### config.mk
export PLATFORM = asap7
export DESIGN_NAME = dsm_bridge_driver
export DESIGN_NICKNAME = d
export VERILOG_FILES = /design/src/rtl/dsm_bridge_driver.sv
export SDC_FILE = /design/constraint.sdc
export NUM_CORES = 1
export LEC_CHECK = 0
export BUFFER_PORTS_ARGS = -buffer_cell BUFx2_ASAP7_75t_R
export CAP_MARGIN = 10
export CELL_PAD_IN_SITES_DETAIL_PLACEMENT = 0
export CELL_PAD_IN_SITES_GLOBAL_PLACEMENT = 2
export CORE_MARGIN = 3
export CORE_UTILIZATION = 30
export CORNER = BC
export CTS_CLUSTER_DIAMETER = 8
export DETAILED_ROUTE_END_ITERATION = 6
export HOLD_SLACK_MARGIN = 6.0
export PLACE_DENSITY_LB_ADDON = 0.1
export SYNTH_ARGS = -nofsm -noshare
export SYNTH_HDL_FRONTEND = slang
export SYNTH_SLANG_ARGS = --single-unit
### constraint.sdc
# times in ps, capacitances in fF
create_clock -name clock -period 243 [get_ports clock]
set_clock_uncertainty 5 [all_clocks]
set_input_delay 24.3 -clock clock [delete_from_list [all_inputs] [get_ports clock]]
set_output_delay 24.3 -clock clock [all_outputs]
set_load 2 [all_outputs]
### src/rtl/dsm_bridge_driver.sv
// H-bridge gate driver for the 3-level delta-sigma code: two identical legs with dead time,
// latched fault shutdown and an invalid-code monitor.
module dsm_bridge_driver #(
  parameter int DEAD_CYCLES = 4,
  parameter int CNT_W       = 8
) (
  input  logic             clock,
  input  logic             reset,
  input  logic             en,
  input  logic             fault_i,
  input  logic [1:0]       pwm,
  output logic             hs_a,
  output logic             ls_a,
  output logic             hs_b,
  output logic             ls_b,
  output logic [1:0]       applied_o,
  output logic             fault_o,
  output logic             inv_o,
  output logic [CNT_W-1:0] inv_cnt
);

  localparam logic [1:0] ST_OFF  = 2'd0;
  localparam logic [1:0] ST_LOW  = 2'd1;
  localparam logic [1:0] ST_HIGH = 2'd2;
  localparam logic [1:0] ST_DEAD = 2'd3;

  localparam logic [CNT_W-1:0] DEAD_LAST = CNT_W'(DEAD_CYCLES - 1);
  localparam logic [CNT_W-1:0] CNT_MAX   = '1;

  logic             fault_reg;
  logic             inv_reg;
  logic [CNT_W-1:0] inv_cnt_reg;
  logic [1:0]       target_high;
  logic [1:0]       hs_v;
  logic [1:0]       ls_v;
  logic             shutdown;

  // Leg 0 is A (drives +1), leg 1 is B (drives -1); the invalid code 10 falls through to both LOW.
  assign target_high[0] = (pwm == 2'b01);
  assign target_high[1] = (pwm == 2'b11);
  assign shutdown       = !en || fault_i || fault_reg;

  generate
    for (genvar gi = 0; gi < 2; gi++) begin : g_leg
      logic [1:0]       state_reg;
      logic [CNT_W-1:0] cnt_reg;

      always_ff @(posedge clock) begin
        if (reset) begin
          state_reg <= ST_OFF;
          cnt_reg   <= '0;
        end else if (shutdown) begin
          state_reg <= ST_OFF;
        end else begin
          case (state_reg)
            ST_OFF: begin
              state_reg <= ST_DEAD;
              cnt_reg   <= '0;
            end
            ST_LOW: begin
              if (target_high[gi]) begin
                state_reg <= ST_DEAD;
                cnt_reg   <= '0;
              end
            end
            ST_HIGH: begin
              if (!target_high[gi]) begin
                state_reg <= ST_DEAD;
                cnt_reg   <= '0;
              end
            end
            default: begin
              // Target is only looked at on the exit cycle, so glitches inside DEAD don't extend it.
              if (cnt_reg == DEAD_LAST)
                state_reg <= target_high[gi] ? ST_HIGH : ST_LOW;
              else
                cnt_reg <= cnt_reg + 1'b1;
            end
          endcase
        end
      end

      assign hs_v[gi] = (state_reg == ST_HIGH);
      assign ls_v[gi] = (state_reg == ST_LOW);
    end
  endgenerate

  always_ff @(posedge clock) begin
    if (reset) begin
      fault_reg   <= 1'b0;
      inv_reg     <= 1'b0;
      inv_cnt_reg <= '0;
    end else begin
      if (fault_i)
        fault_reg <= 1'b1;
      inv_reg <= (pwm == 2'b10);
      if (pwm == 2'b10 && inv_cnt_reg != CNT_MAX)
        inv_cnt_reg <= inv_cnt_reg + 1'b1;
    end
  end

  always_comb begin
    applied_o = 2'b10;
    if (hs_v[0] && ls_v[1])
      applied_o = 2'b01;
    else if (ls_v[0] && hs_v[1])
      applied_o = 2'b11;
    else if (ls_v[0] && ls_v[1])
      applied_o = 2'b00;
  end

  assign hs_a    = hs_v[0];
  assign ls_a    = ls_v[0];
  assign hs_b    = hs_v[1];
  assign ls_b    = ls_v[1];
  assign fault_o = fault_reg;
  assign inv_o   = inv_reg;
  assign inv_cnt = inv_cnt_reg;

endmodule

# Word level (Yosys, flattened, before mapping)
# Index checks and enable logic that the tools add are counted.
# Widths: inputs -> output; s select.
# totals
wordCells,64
regBits,30
input_bits,6
# classes
eq_ne,16
reduce_logical,16
n_addsub,3
n_bitwise,1
mux,21
# op_table
cell,n
$mux 8,6
$pmux 8 s3,2
$add 8x1->8 const B,3
$mux 2,11
$eq 8x2->1 const B,2
$pmux 2 s3,2
$eq 2x2->1 const B,4
$ne 4x3->1 const B,2
$ne 8x8->1 const B,1
$reduce_and 4->1,2
$reduce_bool 4->1,2
$eq 2x1->1 const B,3
$reduce_and 3->1,2
$logic_and 1x1->1,4
$logic_not 2->1,2
$ne 2x1->1 const B,2
$ne 2x2->1 const B,2
$logic_or 1x1->1,2
$reduce_or 2->1,1
$logic_not 1->1,1
$not 1->1,1

# Depth between registers and ports, before layout
# Gate-level depths: netlist (run 1).
# logic_depth
word_depth,5
depth_mapped,7

# Least setup slack after synthesis (run 1)
# No wires, ideal clock.
# synth_timing
kind,register -> register
start,"register inv_cnt_reg[3], in the netlist inv_cnt[3]"
end,"register inv_cnt_reg[1], in the netlist inv_cnt[1]"
arrival_ps,164.4
t_required_ps,222.9
slack_ps,58.5
synth_period_minus_slack_ps,184.5
path_stages_with_launch,6
path_buffers,0
path_cell_list,DFFHQNx1 > OR5x1 > OA211x2 > NAND2x1 > XNOR2x2 > NOR2x1
# synth_between
elab_chain_len,2
# synth_lines
element,line_no,source
"start, declared",32,logic [CNT_W-1:0] inv_cnt_reg;
"start signal, assigned",98,inv_cnt_reg <= inv_cnt_reg + 1'b1;
$ne 8x8->1,97,if (pwm == 2'b10 && inv_cnt_reg != CNT_MAX)
$logic_and 1x1->1,97,
# No other way between the ends.
# A chain may end at the register's enable or synchronous reset.

# Worst setup path in the final report (run 1)
# layout_timing
start,"register fault_reg, in the netlist fault_o"
end,register g_leg[0].cnt_reg[7]
# layout_between
elab_chain_len,3
# layout_lines
element,line_no,source
"start, declared",30,logic fault_reg;
"start signal, assigned",90,fault_reg <= 1'b0;
"start signal, assigned",95,fault_reg <= 1'b1;
$logic_or 1x1->1,41,assign shutdown = !en || fault_i || fault_reg;
$not 1->1 (no line),n/a,
$reduce_and 4->1 (no line),n/a,
"end signal, assigned",77,cnt_reg <= cnt_reg + 1'b1;
"end, declared",46,logic [CNT_W-1:0] cnt_reg;
# No other way between the ends.

==> results.md, run 1 <==
- Status: complete, no violations
- Chip height: 15.09 um
- Final core utilization: 0.3660
- Worst path required time: 265 ps
- Register bit total from synthesis: 30
- CP peak stage delay: 52 ps
- CP Cell Sequence: INVx3, OR3x1, OR4x1, OR4x1, OAI21x1
- Rows: 32
- Most used cell, CP: OR4x1
- Critical Path AT: 223 ps
- Count of cell types in the netlist: 29
- Cell area after synthesis: 24.77 sq um
- Slowest cell on the critical path: OR4x1
- Final Max Slew Viols: 0
- Die width: 15.09 um
- Top Ports: 22
- Max IR drop VDD: 3.101 mV
- Antenna cells: 0
- Area delta synth->final: 15.13%
- Detail Route Antenna Nets: 0
- Hold Vio Cnt, Final: 0
- Max Root-Sink Buffers: 2
- Fin crit period: 200.4 ps
- Setup TNS: 0 ps
- Clock transition at path regs: 23 ps
- Kind of cell with the highest combined delay on the critical path: simple AND/OR/NAND/NOR gates
- Register area share after synthesis: 0.3531
- Fmax: 4.991 GHz
- Fillers: 426
- Port Buffers: 21
- Element type at the critical path start: flip-flop
- # clock sinks: 30
- Vias/cell: 6.066
- Hold WS: 11.28 ps
- Crit Path Max Fanout: 8
- Slew @ Worst Pin: 80.69 ps
- Unrepaired setup endpoints after global routing: false
- Setup CP Type: reg2reg
- Initial Utilization: 0.3179
- Rel. slew slack: 0.7478
- Total core area: 77.92 sq um
- WL per Instance: 1.803 um
- Mean Syn Cell Area: 0.1239 sq um
- Final setup fails: 0
- Remaining DRCs: 0
- CP Capture Type: flip-flop
- Mapped Nets: 206
- DRT Pass-1 Iters: 2
- DIE AREA: 227.6 sq um
- Leakage power: 16.59 nW
- Cell Pwr Density: 13,340 nW/um^2
- Gate Count Post-Synth: 200
- Initial DRC Count: 66
- Gr ovfl total: 0
- First-pass GRT wire length: 844 um
- Clock latency on the worst-skew pair: 37 ps
- CTS Buf Count: 5
- Worst Path Buf+Inv: 1
- Vias in the first global route: 1,666
- Max Cap Viol: 0
- Final WL: 523 um
- Post-DP HPWL: 403.6 um
- Flip-flop count of the largest register after layout: 16
- H-tree levels: 2
- NumNets Final: 231
- Total track usage: 0.02864
- Share of cells above drive strength 1: 0.3097
- Tightest Hold Check Type: in2reg
- CTS root buffer: BUFx2
- Final GP Congestion: 0.5252
- CTS tree: done
- Vias: 1,759
- Largest net degree at the start of global routing: 16
- Final Cycle Share: 0.8245
- Yosys warns: 1
-- report_power, final --
group / total, mW / switching, mW / internal [mW]
combinational: 0.0426 / 0.0226 / 0.0201
clock: 0.138 / 0.0674 / 0.0703
sequential: 0.200 / 0.00746 / 0.193
total: 0.380 / 0.0974 / 0.283
-- layout make-up --
cell class / instances / area (sq um) / area share
Timing Repair Buffer: 27 / 1.997 / 0.07004
Inverter: 30 / 1.341 / 0.04703
Multi-Input combinational cell: 131 / 13.78 / 0.4831
Sequential cell: 30 / 8.748 / 0.3067
Tap cell: 64 / 1.866 / 0.06544
Clock buffer: 8 / 0.7873 / 0.02761
-- tightest hold or removal path: stages --
cell and delay, ps:
BUFx2 14, INVx1 14, AND3x1 14
-- stage by stage --
step | instances | total power [mW] | worst slack (ps) | cell area, sq um
after floorplan | 200 | 0.2418 | 58.49 | 24.77
after global placement | 278 | 0.2494 | 46.45 | 27.44
after detailed placement | 278 | 0.2493 | 43.43 | 27.44
after CTS | 290 | 0.3849 | 42.84 | 28.52
after global routing | 290 | 0.3928 | 37.41 | 28.52
final | 290 | 0.3804 | 42.65 | 28.52
-- layout by cell type, fill, tap and decap left out, types with 3 or more instances in the layout --
| cell type | n |
|---|---|
| AND2x2 | 6 |
| AND3x1 | 7 |
| AO21x1 | 8 |
| AO22x1 | 5 |
| AO31x2 | 3 |
| AOI21x1 | 8 |
| BUFx2 | 31 |
| DFFHQNx1 | 30 |
| INVx1 | 29 |
| NAND2x1 | 8 |
| NOR2x1 | 14 |
| OA211x2 | 3 |
| OA21x2 | 12 |
| OAI21x1 | 13 |
| OR2x2 | 6 |
| OR3x1 | 18 |
| OR4x1 | 6 |
| OR5x1 | 4 |
-- final timing paths --
| check | depth (start not counted) | start | slack [ps] | to |
|---|---|---|---|---|
| worst max-delay path | 5 | fault_o$_SDFFE_PP0P_ | 43 | g_leg[0].cnt_reg[7]$_SDFFE_PP0P_ |
| worst min-delay path | 3 | pwm[0] | 11 | inv_o$_SDFF_PP0_ |
| worst max register to register | 5 | fault_o$_SDFFE_PP0P_ | 43 | g_leg[0].cnt_reg[7]$_SDFFE_PP0P_ |
| worst min register to register | 1 | g_leg[0].cnt_reg[7]$_SDFFE_PP0P_ | 34 | g_leg[0].cnt_reg[7]$_SDFFE_PP0P_ |
-- cells by family (layout without fill, tap and decap cells) --
| kind of cell | after synthesis | count (layout) | synth area share |
|---|---|---|---|
| AOI/OAI and AO/OA | 55 | 55 | 0.2655 |
| buffers and inverters | 39 | 65 | 0.09064 |
| DFF | 30 | 30 | 0.3531 |
| xor gates and xnor gates | 2 | 2 | 0.01295 |
| and+or+nand+nor | 74 | 74 | 0.2778 |
-- synthesized netlist by cell type, drive strengths merged --
library cell | count | area (sq um)
DFFHQN | 30 | 8.748
INV | 30 | 1.341
OR3 | 18 | 1.575
NOR2 | 14 | 1.225
OAI21 | 13 | 1.516
OA21 | 12 | 1.225
BUF | 9 | 0.9040
AO21 | 8 | 0.6998
AOI21 | 8 | 0.9331
NAND2 | 8 | 0.6998
AND3 | 7 | 0.6124
AND2 | 6 | 0.5249
OR2 | 6 | 0.5249
OR4 | 6 | 0.6124
AO22 | 5 | 0.6561
OR5 | 4 | 0.4666
AO31 | 3 | 0.6998
OA211 | 3 | 0.3499
AND4 | 2 | 0.2041
XNOR2 | 2 | 0.3208
AND5 | 1 | 0.1166
AO211 | 1 | 0.2333
AO32 | 1 | 0.1166
NAND3 | 1 | 0.1604
NOR3 | 1 | 0.1604
OA22 | 1 | 0.1458
-- timing repair --
item	4_1_cts	5_1_grt
resized for setup	0	0
endpoints found under the hold margin	4	0
hold buffers	4	0
setup buffers	0	0
-- routing by layer --
metal  GRT usage  share of wire  vias up  wire [um]
M6             0              0        0          0
M5      0.008932          0.027        0         14
M7             0              0        -          0
M2       0.06957           0.49      965        256
M1             -              -      738          -
M3       0.05020           0.43       44        226
M4       0.01069          0.048       12         25
Power figures use the tool's default switching activity.
==> run 2, diff against run 1 <==
==> constraint.sdc (replaced) <==
# times in ps, capacitances in fF
create_clock -name clock -period 180 [get_ports clock]
set_clock_uncertainty 5 [all_clocks]
set_input_delay 18 -clock clock [delete_from_list [all_inputs] [get_ports clock]]
set_output_delay 18 -clock clock [all_outputs]
set_load 2 [all_outputs]
==> run 2 against run 1 <==
Compared with the run above:
- wire length rose by 5.4%
- largest power group unchanged
- critical endpoint is now g_leg[1].cnt_reg[7]$_SDFFE_PP0P_
- hold slack worse by 2.2 ps
- die area stayed put
- combinational power rose by 81%
- clock-buffer cell count is the same
- total power is 38% higher
- global-route usage up 0.15 points
- final area is 12% higher
- critical path type unchanged
- highest routed layer unchanged
- first-iteration DRC count is 73% lower
==> results.md, run 2 (synthesis results as in run 1) <==
- Status: complete, no violations (unchanged)
- CP Capture Type: flip-flop (unchanged)
- Worst Slack Setup Final: 5.262 ps (was 42.65 ps)
- Clock latency on the worst-skew pair: 37 ps (about the same)
- Largest net degree at the start of global routing: 13 (was 16)
- Share of cells above drive strength 1: 0.4205 (was 0.3097)
- Unrepaired setup endpoints after global routing: true (was false)
- Die width: 15.09 um (unchanged)
- Post-DP HPWL: 442.1 um (was 403.6 um)
- Tightest Hold Check Type: in2reg (unchanged)
- Clock transition at path regs: 22 ps (was 23 ps)
- Max Root-Sink Buffers: 2 (unchanged)
- Gr ovfl total: 0 (unchanged)
- Slew @ Worst Pin: 65.86 ps (was 80.69 ps)
- # clock sinks: 30 (unchanged)
- Crit Path Max Fanout: 5 (was 8)
- Worst path required time: 202 ps (was 265 ps)
- Highest-count cells in the layout ignoring fill and taps: BUFx3 (36), BUFx2 (33), DFFHQNx1 (30) (was BUFx2 (31), DFFHQNx1 (30), INVx1 (29))
- CP Depth: 6 (was 5)
- Setup TNS: 0 ps (unchanged)
- Initial Utilization: 0.3179 (unchanged)
- Vias in the first global route: 1,837 (was 1,666)
- CTS root buffer: BUFx2 (unchanged)
- Slowest cell on the critical path: DFFHQNx1 (was OR4x1)
- Total core area: 77.92 sq um (unchanged)
- Dpl cells: 310 (was 278)
- CP Cell Sequence: NOR2x1, AO31x2, OR3x1, BUFx3, AO211x2, NAND3x1 (was INVx3, OR3x1, OR4x1, OR4x1, OAI21x1)
- Final WL: 551 um (was 523 um)
- Port Buffers: 21 (unchanged)
- WL per Instance: 1.680 um (was 1.803 um)
- R2r worst-path depth: 6 (was 5)
- Non-filler cells, final: 328 (was 290)
- Leakage power: 21.94 nW (was 16.59 nW)
- Flip-flop count of the largest register after layout: 16 (unchanged)
- Final GP Congestion: 0.5309 (was 0.5252)
- DRT Pass-1 Iters: 3 (was 2)
- NumNets Final: 269 (was 231)
- Total track usage: 0.03012 (was 0.02864)
- Hold Vio Cnt, Final: 0 (unchanged)
- Fin crit period: 174.7 ps (was 200.4 ps)
- Vias: 1,904 (was 1,759)
- Setup CP Type: reg2reg (unchanged)
- Detail Route Antenna Nets: 0 (unchanged)
- Most common cell after layout, fill and taps aside: BUFx3 (was BUFx2)
- Rows: 32 (unchanged)
- Initial DRC Count: 18 (was 66)
- Element type at the critical path start: flip-flop (unchanged)
- Worst Path Buf+Inv: 1 (unchanged)
- Rel. slew slack: 0.7942 (was 0.7478)
- Place WS: 0.9666 ps (was 43.43 ps)
- CP peak stage delay: 51 ps (was 52 ps)
- Fillers: 424 (was 426)
- Hold WS: 9.074 ps (was 11.28 ps)
- DIE AREA: 227.6 sq um (unchanged)
- Kind of cell with the highest combined delay on the critical path: simple AND/OR/NAND/NOR gates (unchanged)
- Max IR drop VDD: 3.973 mV (was 3.101 mV)
- Final Max Slew Viols: 0 (unchanged)
- H-tree levels: 2 (unchanged)
- Max Cap Viol: 0 (unchanged)
- Area delta synth->final: 29.25% (was 15.13%)
- Final Cycle Share: 0.9708 (was 0.8245)
- Placed Area: 30.41 sq um (was 27.44 sq um)
- Top Ports: 22 (unchanged)
- Critical Path AT: 197 ps (was 223 ps)
- Final setup fails: 0 (unchanged)
- CTS Buf Count: 5 (unchanged)
- CTS tree: done (unchanged)
- Remaining DRCs: 0 (unchanged)
- Antenna cells: 0 (unchanged)
- Chip height: 15.09 um (unchanged)
- Hold depth: 3 (unchanged)
- Design Area, Final: 32.02 sq um (was 28.52 sq um)
- Fmax: 5.723 GHz (was 4.991 GHz)
- First-pass GRT wire length: 898 um (was 844 um)
- Cell Pwr Density: 16,410 nW/um^2 (was 13,340 nW/um^2)
- Vias/cell: 5.805 (was 6.066)
==> run 2: cell count changes in the layout (fill, tap and decap cells not counted) <==
cell     previous run  this run
BUFx3               2        36
BUFx2              31        33
BUFx6f              0         2
INVx1              29        28
INVx2               0         1
NAND2x1             8         7
NAND2x2             0         1
OR3x1              18        17
OR3x2               0         1
==> run 2: worst reg2reg max path, stage delays in order, from the launching register on <==
cell      delay [ps]
DFFHQNx1          51
NOR2x1            17
AO31x2            22
OR3x1             28
BUFx3             17
AO211x2           16
NAND3x1           10
==> run 2: timing repair <==
action / in CTS / in global routing
setup buffers: 1 / 3
gates resized for setup: 0 / 3
gates cloned: 0 / 0
hold buffers: 7 / 0
pin swaps: 0 / 5
endpoints found under the setup margin: 1 / 6
hold endpoints to repair: 3 / 0
==> run 2: power by group <==
part / internal, mW / switching (mW) / total (mW)
Sequential: 0.260 / 0.00518 / 0.265
Clock: 0.0949 / 0.0884 / 0.183
Combinational: 0.0382 / 0.0389 / 0.0770
==> run 2: layer usage <==
layer | wire [um] | vias up | global-route usage
M3 | 238 | 63 | 0.05307
M5 | 10 | 0 | 0.006830
M1 | - | 814 | -
M7 | 0 | - | 0
M4 | 30 | 11 | 0.01069
M2 | 270 | 1016 | 0.07546
M6 | 0 | 0 | 0
==> run 2: layout make-up <==
| type | instances | area [sq um] | area share |
|---|---|---|---|
| Tap cell | 64 | 1.866 | 0.05829 |
| Multi-Input combinational cell | 131 | 13.85 | 0.4326 |
| Timing Repair Buffer | 65 | 5.409 | 0.1689 |
| Sequential cell | 30 | 8.748 | 0.2732 |
| Inverter | 30 | 1.356 | 0.04235 |
| Clock buffer | 8 | 0.7873 | 0.02459 |
==> run 2: final timing paths <==
| kind | startpoint | to | slack (ps) |
|---|---|---|---|
| min reg2reg | g_leg[1].cnt_reg[6]$_SDFFE_PP0P_ | g_leg[1].cnt_reg[6]$_SDFFE_PP0P_ | 34 |
| max reg2reg | g_leg[1].cnt_reg[1]$_SDFFE_PP0P_ | g_leg[1].cnt_reg[7]$_SDFFE_PP0P_ | 5 |
| max | g_leg[1].cnt_reg[1]$_SDFFE_PP0P_ | g_leg[1].cnt_reg[7]$_SDFFE_PP0P_ | 5 |
| min | pwm[0] | g_leg[0].state_reg[1]$_SDFFE_PP0P_ | 9 |
==> run 2: per-stage QoR <==
| stage | power [mW] | util |
|---|---|---|
| after floorplan | 0.3269 | - |
| after global placement | 0.3483 | 0.3903 |
| after detailed placement | 0.3486 | 0.3903 |
| after CTS | 0.5300 | 0.4070 |
| after global routing | 0.5423 | 0.4109 |
| final | 0.5256 | 0.4109 |
